$ cat config.mk
export PLATFORM = asap7
export DESIGN_NAME = i2c_target_regs
export DESIGN_NICKNAME = d
export VERILOG_FILES = /design/src/rtl/i2c_target_regs.sv
export SDC_FILE = /design/constraint.sdc
export NUM_CORES = 1
export LEC_CHECK = 0
export ABC_AREA = 1
export BUFFER_PORTS_ARGS = -buffer_cell BUFx2_ASAP7_75t_R
export CORE_MARGIN = 1.2
export CORE_UTILIZATION = 50
export CORNER = WC
export CTS_BUF_LIST = BUFx4_ASAP7_75t_R BUFx8_ASAP7_75t_R
export CTS_CLUSTER_DIAMETER = 10
export DETAILED_ROUTE_END_ITERATION = 8
export PLACE_DENSITY = 0.74
export SYNTH_ARGS = -nofsm -noshare
export SYNTH_HDL_FRONTEND = slang
export SYNTH_SLANG_ARGS = --single-unit
export TNS_END_PERCENT = 100
$ cat constraint.sdc
# times in ps, capacitances in fF
create_clock -name clk -period 385 [get_ports clk]
set_input_delay 19.25 -clock clk [delete_from_list [all_inputs] [get_ports clk]]
set_output_delay 19.25 -clock clk [all_outputs]
set_load 3 [all_outputs]
$ cat src/rtl/i2c_target_regs.sv
// I2C/SCCB register target: oversamples SCL/SDA, decodes address/pointer/data
// bytes and presents a write strobe plus a pointer-addressed read port.
`timescale 1ns/1ps
module i2c_target_regs #(
    parameter logic [6:0] DEV_ADDR    = 7'h21,
    parameter int         SYNC_STAGES = 2
) (
    input  logic       clk,
    input  logic       reset,
    input  logic       scl_in,
    input  logic       sda_in,
    output logic       sda_oe,
    output logic       wr_en,
    output logic [7:0] wr_addr,
    output logic [7:0] wr_data,
    output logic [7:0] rd_addr,
    input  logic [7:0] rd_data,
    output logic       busy
);

    typedef enum logic [3:0] {
        IDLE, ADDR, ADDR_ACK, REG, REG_ACK, WDATA, WDATA_ACK, RDATA, RDATA_ACK, IGNORE
    } state_e;

    logic [SYNC_STAGES-1:0] sclSync_q, sdaSync_q;
    logic                   sclPrev_q, sdaPrev_q;
    state_e                 state_q, state_d;
    logic [3:0]             bitCnt_q, bitCnt_d;
    logic [7:0]             shift_q, shift_d;
    logic [7:0]             ptr_q, ptr_d;
    logic                   sdaOe_q, sdaOe_d;
    logic                   wrEn_q, wrEn_d;
    logic [7:0]             wrAddr_q, wrAddr_d;
    logic [7:0]             wrData_q, wrData_d;

    logic sclS, sdaS, sclRise, sclFall, startDet, stopDet, byteDone;
    logic [7:0] sampled;

    assign sclS     = sclSync_q[SYNC_STAGES-1];
    assign sdaS     = sdaSync_q[SYNC_STAGES-1];
    assign sclRise  = sclS & ~sclPrev_q;
    assign sclFall  = ~sclS & sclPrev_q;
    assign startDet = sclS & sclPrev_q & sdaPrev_q & ~sdaS;
    assign stopDet  = sclS & sclPrev_q & ~sdaPrev_q & sdaS;
    assign byteDone = sclFall && (bitCnt_q == 4'd8);
    assign sampled  = {shift_q[6:0], sdaS};

    // Synchronisers reset to the idle-bus level so reset never fakes a START.
    always_ff @(posedge clk) begin
        if (reset) begin
            sclSync_q <= '1;
            sdaSync_q <= '1;
            sclPrev_q <= 1'b1;
            sdaPrev_q <= 1'b1;
            state_q   <= IDLE;
            bitCnt_q  <= 4'd0;
            shift_q   <= 8'h00;
            ptr_q     <= 8'h00;
            sdaOe_q   <= 1'b0;
            wrEn_q    <= 1'b0;
            wrAddr_q  <= 8'h00;
            wrData_q  <= 8'h00;
        end else begin
            sclSync_q <= {sclSync_q[SYNC_STAGES-2:0], scl_in};
            sdaSync_q <= {sdaSync_q[SYNC_STAGES-2:0], sda_in};
            sclPrev_q <= sclS;
            sdaPrev_q <= sdaS;
            state_q   <= state_d;
            bitCnt_q  <= bitCnt_d;
            shift_q   <= shift_d;
            ptr_q     <= ptr_d;
            sdaOe_q   <= sdaOe_d;
            wrEn_q    <= wrEn_d;
            wrAddr_q  <= wrAddr_d;
            wrData_q  <= wrData_d;
        end
    end

    always_comb begin
        state_d  = state_q;
        bitCnt_d = bitCnt_q;
        shift_d  = shift_q;
        ptr_d    = ptr_q;
        sdaOe_d  = sdaOe_q;
        wrEn_d   = 1'b0;
        wrAddr_d = wrAddr_q;
        wrData_d = wrData_q;

        if (stopDet) begin
            state_d  = IDLE;
            bitCnt_d = 4'd0;
            sdaOe_d  = 1'b0;
        end else if (startDet) begin
            state_d  = ADDR;
            bitCnt_d = 4'd0;
            sdaOe_d  = 1'b0;
        end else begin
            case (state_q)
                ADDR, REG, WDATA: begin
                    if (sclRise && bitCnt_q != 4'd8) begin
                        shift_d  = sampled;
                        bitCnt_d = bitCnt_q + 4'd1;
                        if (state_q == WDATA && bitCnt_q == 4'd7) begin
                            wrEn_d   = 1'b1;
                            wrAddr_d = ptr_q;
                            wrData_d = sampled;
                        end
                    end else if (byteDone) begin
                        bitCnt_d = 4'd0;
                        sdaOe_d  = 1'b1;
                        if (state_q == ADDR) begin
                            if (shift_q[7:1] == DEV_ADDR) begin
                                state_d = ADDR_ACK;
                            end else begin
                                state_d = IGNORE;
                                sdaOe_d = 1'b0;
                            end
                        end else if (state_q == REG) begin
                            ptr_d   = shift_q;
                            state_d = REG_ACK;
                        end else begin
                            ptr_d   = ptr_q + 8'd1;
                            state_d = WDATA_ACK;
                        end
                    end
                end
                ADDR_ACK: begin
                    if (sclFall) begin
                        bitCnt_d = 4'd0;
                        if (shift_q[0]) begin
                            state_d = RDATA;
                            shift_d = rd_data;
                            sdaOe_d = ~rd_data[7];
                        end else begin
                            state_d = REG;
                            sdaOe_d = 1'b0;
                        end
                    end
                end
                REG_ACK, WDATA_ACK: begin
                    if (sclFall) begin
                        state_d  = WDATA;
                        bitCnt_d = 4'd0;
                        sdaOe_d  = 1'b0;
                    end
                end
                RDATA: begin
                    if (sclRise && bitCnt_q != 4'd8) begin
                        bitCnt_d = bitCnt_q + 4'd1;
                    end else if (byteDone) begin
                        state_d  = RDATA_ACK;
                        bitCnt_d = 4'd0;
                        sdaOe_d  = 1'b0;
                    end else if (sclFall) begin
                        shift_d = {shift_q[6:0], 1'b0};
                        sdaOe_d = ~shift_q[6];
                    end
                end
                RDATA_ACK: begin
                    // Pointer moves at the ACK rise so rd_data has settled by the fall.
                    if (sclRise) begin
                        if (sdaS) begin
                            state_d = IGNORE;
                        end else begin
                            ptr_d = ptr_q + 8'd1;
                        end
                    end else if (sclFall) begin
                        state_d  = RDATA;
                        bitCnt_d = 4'd0;
                        shift_d  = rd_data;
                        sdaOe_d  = ~rd_data[7];
                    end
                end
                default: ;
            endcase
        end
    end

    assign sda_oe  = sdaOe_q;
    assign wr_en   = wrEn_q;
    assign wr_addr = wrAddr_q;
    assign wr_data = wrData_q;
    assign rd_addr = ptr_q;
    assign busy    = (state_q != IDLE);

endmodule
$ cat asap7_excerpts/config.mk
# Excerpt of asap7/config.mk
# The design's config.mk overrides what is set with ?=.
export DONT_USE_CELLS          = *x1p*_ASAP7* *xp*_ASAP7*
export DONT_USE_CELLS          += SDF* ICG*
export IO_PLACER_H             ?= M4
export IO_PLACER_V             ?= M5
export PLACE_DENSITY ?= 0.60
export MIN_ROUTING_LAYER       ?= M2
export MIN_CLK_ROUTING_LAYER   ?= M4
export MAX_ROUTING_LAYER       ?= M7
$ cat asap7_excerpts/tech.lef
# Excerpt of asap7/lef/asap7_tech_1x_201209.lef
LAYER M2
  TYPE ROUTING ;
  DIRECTION HORIZONTAL ;
  WIDTH 0.018 ;
  PITCH 0.045 0.036 ;
END M2
LAYER M3
  TYPE ROUTING ;
  DIRECTION VERTICAL ;
  PITCH 0.036 ;
  WIDTH 0.018 ;
END M3
LAYER M4
  TYPE ROUTING ;
  DIRECTION HORIZONTAL ;
  PITCH 0.048 ;
  WIDTH 0.024 ;
END M4
LAYER M5
  TYPE ROUTING ;
  DIRECTION VERTICAL ;
  PITCH 0.048 ;
  WIDTH 0.024 ;
END M5
LAYER M6
  TYPE ROUTING ;
  DIRECTION HORIZONTAL ;
  PITCH 0.064 ;
  WIDTH 0.032 ;
END M6
LAYER M7
  TYPE ROUTING ;
  DIRECTION VERTICAL ;
  PITCH 0.064 ;
  WIDTH 0.032 ;
  TYPE ROUTING ;
  DIRECTION VERTICAL ;
END M7
# Excerpt of asap7/lef/asap7sc7p5t_28_R_1x_220121a.lef
SITE asap7sc7p5t
  CLASS CORE ;
  SIZE 0.054 BY 0.270 ;
END asap7sc7p5t
$ cat asap7_excerpts/setRC.tcl
# Excerpt of asap7/setRC.tcl
# Resistance in kohm and capacitance in fF, per um of wire. Final timing uses extracted values instead.
set_layer_rc -layer M2 -resistance 4.62311E-02 -capacitance 1.84542E-01
set_layer_rc -layer M3 -resistance 3.63251E-02 -capacitance 1.53955E-01
set_layer_rc -layer M4 -resistance 2.03083E-02 -capacitance 1.89434E-01
set_layer_rc -layer M5 -resistance 1.93005E-02 -capacitance 1.71593E-01
set_layer_rc -layer M6 -resistance 1.18619E-02 -capacitance 1.76146E-01
set_layer_rc -layer M7 -resistance 1.25311E-02 -capacitance 1.47030E-01
set_wire_rc -signal -resistance 3.23151E-02 -capacitance 1.73323E-01
set_wire_rc -clock -resistance 5.13971E-02 -capacitance 1.44549E-01
$ cat asap7_excerpts/cells.lib
/* An excerpt, not the whole library; the values are those that the flow read. Cells: for some kinds
   of gate, the type with the most total area after synthesis (run 1). Some cells of the worst setup
   path after layout (run 1) are included. Delay tables are given for some arcs of that path, cut to
   the rows and columns near its slews and loads. Where several tables fit an arc's edges, the
   slowest sets its delay; tables that set no delay on this path are left out. The other tables are
   samples, cut to their first index points. Units and nominal conditions, the same in each file,
   are given once. Everything else is left out. */
/* asap7/lib/NLDM/asap7sc7p5t_AO_RVT_SS_nldm_211120.lib.gz */
library (asap7sc7p5t_AO_RVT_SS_nldm_211120) {
  delay_model : table_lookup;
  capacitive_load_unit (1,ff);
  leakage_power_unit : "1pW";
  time_unit : "1ps";
  voltage_unit : "1V";
  input_threshold_pct_fall : 50;
  input_threshold_pct_rise : 50;
  nom_temperature : 100;
  nom_voltage : 0.63;
  output_threshold_pct_fall : 50;
  output_threshold_pct_rise : 50;
  slew_lower_threshold_pct_fall : 10;
  slew_lower_threshold_pct_rise : 10;
  slew_upper_threshold_pct_fall : 90;
  slew_upper_threshold_pct_rise : 90;
  operating_conditions (PVT_0P63V_100C) {
    process : 1;
    temperature : 100;
    voltage : 0.63;
  }
  cell (AOI21x1_ASAP7_75t_R) {
    area : 0.11664;
    leakage_power () {
      value : 1808.77;
    }
    pin (Y) {
      direction : output;
      function : "(!A1 * !B) + (!A2 * !B)";
      max_capacitance : 23.04;
    }
    pin (A1) {
      direction : input;
      capacitance : 1.02945;
    }
    pin (A2) {
      direction : input;
      capacitance : 0.885352;
    }
    pin (B) {
      direction : input;
      capacitance : 1.06635;
    }
  }
}
/* asap7/lib/NLDM/asap7sc7p5t_INVBUF_RVT_SS_nldm_220122.lib.gz */
library (asap7sc7p5t_INVBUF_RVT_SS_nldm_211120) {
  lu_table_template (delay_template_7x7_x1) {
    variable_1 : input_net_transition;
    variable_2 : total_output_net_capacitance;
  }
  cell (BUFx6f_ASAP7_75t_R) {
    area : 0.1458;
    pin (Y) {
      direction : output;
      function : "A";
      max_capacitance : 184.32;
      timing () {
        related_pin : "A";
        timing_sense : positive_unate;
        timing_type : combinational;
        cell_rise (delay_template_7x7_x1) {
          index_1 ("40, 80");
          index_2 ("5.76, 11.52, 23.04");
          values ( \
            "36.4116, 43.1712, 55.8653", \
            "45.89, 52.7456, 65.4894" \
          );
        }
      }
    }
    pin (A) {
      direction : input;
      capacitance : 1.11924;
    }
  }
  cell (INVx4_ASAP7_75t_R) {
    area : 0.08748;
    pin (Y) {
      direction : output;
      function : "!A";
      max_capacitance : 184.32;
      timing () {
        related_pin : "A";
        timing_sense : negative_unate;
        timing_type : combinational;
        cell_fall (delay_template_7x7_x1) {
          index_1 ("40, 80, 160");
          index_2 ("5.76, 11.52, 23.04");
          values ( \
            "22.9865, 31.6428, 45.6489", \
            "31.2518, 43.417, 60.9618", \
            "42.3885, 59.3723, 84.2743" \
          );
        }
      }
    }
    pin (A) {
      direction : input;
      capacitance : 2.17094;
    }
  }
}
/* asap7/lib/NLDM/asap7sc7p5t_OA_RVT_SS_nldm_211120.lib.gz */
library (asap7sc7p5t_OA_RVT_SS_nldm_211120) {
  lu_table_template (delay_template_7x7_x1) {
    variable_1 : input_net_transition;
    variable_2 : total_output_net_capacitance;
  }
  power_lut_template (power_template_7x7_x1) {
    variable_1 : input_transition_time;
    variable_2 : total_output_net_capacitance;
  }
  cell (OAI21x1_ASAP7_75t_R) {
    area : 0.11664;
    leakage_power () {
      value : 1909.21;
    }
    pin (Y) {
      direction : output;
      function : "(!A1 * !A2) + (!B)";
      max_capacitance : 46.08;
      timing () {
        related_pin : "B";
        timing_sense : negative_unate;
        timing_type : combinational;
        when : "(!A1 * A2)";
        cell_fall (delay_template_7x7_x1) {
          index_1 ("10, 20, 40");
          index_2 ("2.88, 5.76, 11.52");
          values ( \
            "22.6897, 35.372, 60.4675", \
            "26.0018, 38.6751, 63.8983", \
            "32.918, 45.6785, 70.674" \
          );
        }
      }
      internal_power () {
        related_pin : "B";
        when : "(!A1 * A2)";
        rise_power (power_template_7x7_x1) {
          index_1 ("5, 10");
          index_2 ("0.72, 1.44, 2.88");
          values ( \
            "0.260313, 0.26357, 0.266428", \
            "0.255686, 0.258936, 0.263544" \
          );
        }
      }
    }
    pin (A1) {
      direction : input;
      capacitance : 1.02824;
    }
    pin (A2) {
      direction : input;
      capacitance : 0.874367;
    }
    pin (B) {
      direction : input;
      capacitance : 1.16756;
    }
  }
}
/* asap7/lib/NLDM/asap7sc7p5t_SEQ_RVT_SS_nldm_220123.lib */
library (asap7sc7p5t_SEQ_RVT_SS_nldm_220123) {
  lu_table_template (delay_template_7x7) {
    variable_1 : input_net_transition;
    variable_2 : total_output_net_capacitance;
  }
  power_lut_template (passive_power_template_7x1) {
    variable_1 : input_transition_time;
  }
  cell (DFFHQNx1_ASAP7_75t_R) {
    area : 0.2916;
    leakage_power () {
      value : 3148.24;
    }
    pin (QN) {
      direction : output;
      function : "IQN";
      max_capacitance : 46.08;
      timing () {
        related_pin : "CLK";
        timing_sense : non_unate;
        timing_type : rising_edge;
        cell_rise (delay_template_7x7) {
          index_1 ("40, 80");
          index_2 ("1.44, 2.88, 5.76");
          values ( \
            "88.81, 101.323, 122.435", \
            "99.1698, 111.686, 132.8" \
          );
        }
      }
    }
    pin (CLK) {
      direction : input;
      capacitance : 0.446638;
      internal_power () {
        when : "(!D * !QN)";
        fall_power (passive_power_template_7x1) {
          index_1 ("5, 10, 20");
          values ( \
            "0.451302, 0.449199, 0.445102" \
          );
        }
      }
    }
    pin (D) {
      direction : input;
      capacitance : 0.524726;
    }
    ff (IQN,IQNN) {
      clocked_on : "CLK";
      next_state : "!D";
    }
  }
}
Cells and area after synthesis (run 1), for the excerpt's cell types --
Instances and area:
- DFFHQNx1 | number 48, area of all instances 13.997 sq um
- OAI21x1 | number 48, area of all instances 5.599 sq um
- AOI21x1 | number 46, area of all instances 5.365 sq um
- BUFx6f | number 5, area of all instances 0.729 sq um
- INVx4 | number 1, area of all instances 0.087 sq um
- other types (25) | number 237, area of all instances 20.791 sq um
- all cells | number 385, area of all instances 46.569 sq um

Slew, load and delay along the final worst setup path (run 1) --
Extracted parasitics: loads include the wires, and delays are computed at the effective capacitance, not at the whole load.
Start of the path: kind register to register, clock arrival at the launching flip-flop 82.9 ps
Arcs:
- DFFHQNx1 | arc CLK -> QN, transitions rise -> rise, wire delay to the input 0.0 ps, slew at the input 40.8 ps, fanout 4, load capacitance 5.61 fF, arc delay 121.3 ps
- INVx4 | arc A -> Y, transitions rise -> fall, wire delay to the input 0.5 ps, slew at the input 97.6 ps, fanout 5, load capacitance 7.47 fF, arc delay 37.1 ps
- NOR2x2 | arc A -> Y, transitions fall -> rise, wire delay to the input 1.1 ps, slew at the input 43.6 ps, fanout 2, load capacitance 1.88 fF, arc delay 24.1 ps
- OAI21x1 | arc B -> Y, transitions rise -> fall, wire delay to the input 0.1 ps, slew at the input 25.3 ps, fanout 3, load capacitance 3.46 fF, arc delay 30.2 ps
- AOI21x1 | arc B -> Y, transitions fall -> rise, wire delay to the input 0.3 ps, slew at the input 41.6 ps, fanout 2, load capacitance 2.44 fF, arc delay 37.2 ps
- NOR2x1 | arc A -> Y, transitions rise -> fall, wire delay to the input 0.5 ps, slew at the input 49.7 ps, fanout 1, load capacitance 1.84 fF, arc delay 33.2 ps
- NAND2x2 | arc A -> Y, transitions fall -> rise, wire delay to the input 0.2 ps, slew at the input 33.6 ps, fanout 4, load capacitance 4.22 fF, arc delay 34.3 ps
- BUFx6f | arc A -> Y, transitions rise -> rise, wire delay to the input 0.3 ps, slew at the input 43.5 ps, fanout 6, load capacitance 6.74 fF, arc delay 38.1 ps
- OAI21x1 | arc A2 -> Y, transitions rise -> fall, wire delay to the input 0.4 ps, slew at the input 23.3 ps, fanout 1, load capacitance 0.98 fF, arc delay 16.8 ps
- NAND2x1 | arc B -> Y, transitions fall -> rise, wire delay to the input 0.1 ps, slew at the input 32.1 ps, fanout 1, load capacitance 1.03 fF, arc delay 23.3 ps
- NOR2x1 | arc B -> Y, transitions rise -> fall, wire delay to the input 0.1 ps, slew at the input 45.5 ps, fanout 1, load capacitance 0.71 fF, arc delay 21.5 ps
End of the path: arrival 503.8 ps, required time 464.1 ps, setup slack -39.6 ps

==> results_dict.tcl, run 1 <==
set metrics [dict create \
    placementRows 35 \
    min-delay-path-class "primary input to flip-flop" \
    path_class "flip-flop to flip-flop" \
    worstMarginPinSlew_ps 163 \
    crit_start "state_q[3]" \
    fin_hold_ws_ps 3.65 \
    coreArea_um2 90.3 \
    p_leak_nw 848 \
    antenna_cells 0 \
    syn_area_um2 46.6 \
    vias 3565 \
    synth_cells 385 \
    ctsLongestPathBuffers 2 \
    cp.arrival_ps 504 \
    reg2regPathDepth 10 \
    initial_core_util_pct 51.6 \
    ctsRootBufferMaster "BUFx4" \
    min_period_ps 425 \
    grt_pass1_wl_um 1590 \
    setup_viol 41 \
    ys.flop_type "DFFHQNx1" \
    worst-path-max-fanout 6 \
    clk_latency_ps 84 \
    setup_slack_ps -39.6 \
    synth_nets 397 \
    ioPinCount 39 \
    cts_num_sinks 48 \
    drv_cap 0 \
    endpoint "rd_addr[6]" \
    die-height_um 12.1 \
    synth_top_area_share_pct 30.1 \
    rsz0062_at_grt "yes" \
    finalWirelength_um 929 \
    synth_area_leader_cell "DFFHQNx1" \
    synthTopCellsByCount "NAND2x1, INVx1, DFFHQNx1, OAI21x1, AOI21x1" \
    area_growth_pct 26.9 \
    die_area_um2 145 \
    relSlewSlack_pct 49.0 \
    synth_area_per_cell_um2 0.121 \
    wl_per_cell_um 1.60 \
    fmaxAchievable_mhz 2350 \
    slew_violations 0 \
    htree_levels 2 \
    grt_pass1_vias 3413 \
    overflow 0 \
    fin_skew_ps 6.76 \
    crit_path_start_kind "flip-flop" \
    grt_max_degree 19 \
    violations "negative setup slack" \
    status "complete, but fails checks" \
    critPathCaptureType "flip-flop" \
    synth_async_sr_flop_share_pct 0 \
    viasPerCell 6.16 \
    post-synth-top-count-cell "NAND2x1" \
    detail-route-antenna-nets 0 \
    ys_seq_area_share_pct 30.1 \
    dp.cells 551 \
    yosys_warnings 1 \
    grt_usage_pct 8.08 \
    detail_route.first_pass.iterations 3 \
    dp_hpwl_um 722 \
    min_period_over_period_pct 110 \
    rr_endpoint "rd_addr[6]" \
    drt_iter0_drc 95 \
    vdd_ir_drop_max_uv 2640 \
    drive_gt1_share_pct 38.1 \
    place_congestion 0.540 \
    numCtsBuffers 5 \
    hold_viol_final 0 \
    finish.utilization_pct 65.4 \
    io_buffers 38 \
    r2r_setup_slack_ps -40 \
    required_ps 464 \
    synth_area_leaders "DFFHQNx1, OAI21x1, AOI21x1" \
    fin_cells 579 \
    path_clk_slew_ps 41 \
    remaining_drc_errors 0 \
    ys_ff_latch 48 \
    hold_start "rd_data[7]" \
    powerDensity_nw_per_um2 8250 \
    r2r_start "state_q[3]" \
    cts_tree "done" \
    ys_types 30 \
    die_w_um 12.1 \
    fin_nets 520 \
]
==> state kept, by name, summed over array words and instances, names as in the netlist <==
name       cells
state_q        4
bitCnt_q       4
shift_q        8
sdaPrev_q      1
sclSync_q      2
rd_addr        8
sda_oe         1
wr_addr        8
sclPrev_q      1
wr_en          1
sdaSync_q      2
wr_data        8
==> critical path: stages, from the launching register on <==
cell	delay, ps
DFFHQNx1	121
INVx4	37
NOR2x2	24
OAI21x1	30
AOI21x1	37
NOR2x1	33
NAND2x2	34
BUFx6f	38
OAI21x1	17
NAND2x1	23
NOR2x1	21
==> cell type report <==
class / instances / area (um2)
inverters: 66 / 3.30
well taps: 70 / 2.04
multi-input cells: 259 / 28.3
fillers: 485 / 31.2
clock buffers: 7 / 0.787
flip-flops and latches: 48 / 14.0
repair buffers: 128 / 10.5
clock inverters: 1 / 0.0875
==> worst min-delay path by stage <==
stage | depth (start not counted) | slack, ps | end
finish | 5 | 4 | sda_oe
global route | 5 | 2 | sda_oe
CTS | 5 | 5 | sda_oe
detailed placement | 2 | 61 | sdaSync_q[0]
global placement | 2 | 61 | sdaSync_q[0]
floorplan | 1 | 36 | sclSync_q[0]
==> metal layers <==
metal	wire (um)	track usage, %
M7	0	0
M6	0	0
M5	17	1.39
M4	58	1.78
M3	468	16.9
M2	385	18.8
==> cells by family after synthesis <==
logic type      synth area share [%]
xor+xnor                        1.03
compound gates                  29.8
flops                           30.1
simple gates                    28.7
buf+inv                         10.3
==> stage by stage <==
stage	TNS (ps)	instance area, um2	total power, mW	worst slack, ps
after floorplan	-943	46.7	0.336	-36.5
after global placement	-836	55.9	0.392	-33.3
after detailed placement	-1034	55.9	0.394	-40.2
after CTS	-954	58.8	0.478	-31.0
after global routing	-1896	59.1	0.504	-58.2
final	-1162	59.1	0.487	-39.6
==> timing repair <==
action	4_1_cts	5_1_grt
setup buffers	6	1
hold buffers	13	0
pin swaps	33	25
setup endpoints to repair	42	42
gates resized for setup	16	6
hold endpoints to repair	13	0
cloned	1	0
==> cell usage in the layout, fill, tap and decap left out <==
cell	n
BUFx2	102
INVx1	51
NAND2x1	50
OAI21x1	48
DFFHQNx1	48
AOI21x1	46
AO21x1	26
NOR2x1	21
NAND2x2	14
BUFx6f	14
NOR2x2	12
BUFx3	12
NAND3x1	11
AND2x2	8
INVx3	7
INVx2	6
AND3x1	6
BUFx4	6
XOR2x2	3
OA21x2	3
INVx4	2
OR2x2	2
AOI211x1	2
OR3x1	2
AND4x1	2
INVx6	1
OR5x1	1
AND2x4	1
NOR3x1	1
BUFx8	1
==> power breakdown <==
part	switching (mW)	total (mW)	internal, mW
Sequential	0.00348	0.130	0.127
Clock	0.0372	0.0671	0.0299
Combinational	0.171	0.290	0.118
Total	0.211	0.487	0.275
Power figures use the tool's default switching activity.
==> inputs of run 2 (changes only) <==
ABC_AREA = default   (was 1)
==> run 2 against run 1 <==
- the flow still finishes with violations (negative setup slack)
- sequential power grew 15%
- count of clock-buffer cells in the layout shrank 2
- synthesized cell count is 8.1% lower
- final area fell by 11%
- die area decreased by 6.1%
- fmax grew 2.0%
- largest power group unchanged
- via count fell by 3.3%
- critical path depth decreased by 3
- clock skew down 0.24 ps
- sequential share of layout area increased by 2.8 points
- combinational power down 1%
==> results_dict.tcl, run 2 <==
set metrics [dict create \
    status "complete, but fails checks" \
    violations "negative setup slack" \
    p_leak_nw 766 \
    relSlewSlack_pct 64.0 \
    slew_violations 0 \
    wl_per_cell_um 1.80 \
    fin_nets 459 \
    antenna_cells 0 \
    m2_usage_pct 19.6 \
    use_m4_pct 2.29 \
    crit_family "compound AO/OA/AOI/OAI gates" \
    required_ps 447 \
    synth_area_leader_cell "DFFHQNx1" \
    grt_pass1_vias 3207 \
    synth_area_leaders "DFFHQNx1, NAND2x1, OA211x2" \
    post-synth-top-count-cell "INVx1" \
    worstMarginPinSlew_ps 115 \
    ioPinCount 39 \
    synth_top_area_share_pct 32.5 \
    wl_m2_um 369 \
    cp_slowest_cell "DFFHQNx1" \
    crit_path_start_kind "flip-flop" \
    fin_skew_ps 6.52 \
    finalPower_mw 0.499 \
    grt_pass1_wl_um 1470 \
    clk_latency_ps 86 \
    min_period_ps 416 \
    cts_num_sinks 48 \
    path_class "flip-flop to flip-flop" \
    worstPathCellList "BUFx6f, NAND2x1, BUFx3, OA33x2, AND2x4, OA211x2, AOI211x1" \
    synth_area_per_cell_um2 0.122 \
    multiInputGateArea_um2 23.1 \
    die_area_um2 136 \
    htree_levels 2 \
    final_cell_mix "BUFx2, INVx1, DFFHQNx1, NAND2x1, OA211x2" \
    grt_usage_pct 8.23 \
    detail_route.first_pass.iterations 4 \
    hold_viol_final 0 \
    stdcell_area_um2 52.7 \
    n_fill_cell 411 \
    min-delay-path-class "primary input to flip-flop" \
    io_buffers 38 \
    synth_async_sr_flop_share_pct 0 \
    placementRows 33 \
    layout_commonest_cell "BUFx2" \
    seq_area_um2 14.0 \
    syn_area_um2 43.0 \
    cp.arrival_ps 478 \
    powerDensity_nw_per_um2 9470 \
    critPathCaptureType "flip-flop" \
    slowest_delay_ps 111 \
    wl_m3_um 432 \
    cts_tree "done" \
    die_w_um 11.7 \
    finish.utilization_pct 64.1 \
    dp_hpwl_um 683 \
    synthTopCellsByCount "INVx1, DFFHQNx1, NAND2x1" \
    cp.buffers_inverters 2 \
    pre_cts_ws_ps -33.6 \
    initial_core_util_pct 52.3 \
    coreArea_um2 82.3 \
    fin_tns_setup_ps -894 \
    rsz0062_at_grt "yes" \
    finalWirelength_um 924 \
    setup_slack_ps -31.4 \
    ys_types 40 \
    detail-route-antenna-nets 0 \
    dp.cells 485 \
    drv_cap 0 \
    ys_ff_latch 48 \
    fin_hold_ws_ps 3.56 \
    yosys_warnings 1 \
    viasPerCell 6.70 \
    synth_cells 354 \
    vdd_ir_drop_max_uv 2930 \
    overflow 0 \
    fin_cells 514 \
    die-height_um 11.7 \
    drt_iter0_drc 90 \
    ys.flop_type "DFFHQNx1" \
    worst-path-max-fanout 5 \
    area_growth_pct 22.6 \
    vias 3446 \
    remaining_drc_errors 0 \
    ctsRootBufferMaster "BUFx4" \
    top_usage_layer "M2" \
    min_period_over_period_pct 108 \
    ctsLongestPathBuffers 2 \
    route.m4.wl_um 98 \
    grt_max_degree 17 \
    path_clk_slew_ps 44 \
    numCtsBuffers 5 \
    ys_seq_area_share_pct 32.5 \
    drive_gt1_share_pct 46.9 \
    fmaxAchievable_mhz 2400 \
    placed_area_um2 49.3 \
    synth_nets 366 \
    place_congestion 0.565 \
    setup_viol 39 \
    grtUsagem3_pct 15.9 \
]
-- run 2: cell count changes after synthesis, moves of 7 or more --
cell,delta
OAI21x1,-45
AOI21x1,-39
BUFx2,+24
OA211x2,+23
NAND2x1,-22
AND3x1,+15
NOR2x1,-15
NAND3x1,-10
OR3x1,+10
INVx2,-9
NOR2x2,-9
AND4x1,+8
OA22x2,+8
AOI211x1,+7
-- run 2: path summary, 6_finish.rpt --
kind | from | endpoint | slack, ps | cells past startpoint
worst min register to register | sdaSync_q[0] | sdaSync_q[1] | 68 | 1
worst max register to register | state_q[2] | rd_addr[0] | -31 | 7
worst min-delay path | rd_data[0] | shift_q[0] | 4 | 5
worst max-delay path | state_q[2] | rd_addr[0] | -31 | 7
-- run 2: final cells by class --
| class | instances | area share [%] |
|---|---|---|
| Multi-Input combinational cell | 209 | 43.7 |
| Clock inverter | 3 | 0.885 |
| Clock buffer | 5 | 0.968 |
| Sequential cell | 48 | 26.5 |
| Tap cell | 66 | 3.65 |
| Timing Repair Buffer | 129 | 19.5 |
| Inverter | 54 | 4.76 |
-- run 2: timing repair --
item / 4_1_cts / 5_1_grt
hold endpoints to repair: 5 / 0
resized for setup: 10 / 10
setup buffers: 6 / 5
gates cloned: 3 / 0
pin swaps: 18 / 25
endpoints found under the setup margin: 39 / 42
hold buffers: 7 / 0
-- run 2: kinds of logic (layout without fill, tap and decap cells) --
| kind of cell | count (synthesis) | after routing | share of synthesized area, % |
|---|---|---|---|
| simple gates | 114 | 114 | 24.5 |
| buf+inv | 98 | 191 | 15.9 |
| compound gates | 90 | 91 | 25.6 |
| flops | 48 | 48 | 32.5 |
| xor+xnor | 4 | 4 | 1.49 |
-- run 2: metal layers --
layer | share of wire (%) | vias to the layer above
M7 | 0 | -
M2 | 40 | 1827
M4 | 11 | 26
M3 | 47 | 211
M6 | 0 | 0
M5 | 2.5 | 0
M1 | - | 1382
-- run 2: power by group --
group	internal [mW]	leakage, nW	total, mW	switching, mW
clock	0.0219	12.3	0.0631	0.0412
sequential	0.140	127	0.150	0.00980
combinational	0.142	627	0.286	0.143
-- run 2: tightest hold or removal path: stages --
cell and delay (ps):
BUFx2 23, INVx1 10, OA22x2 24, AO21x1 26
AOI21x1 12
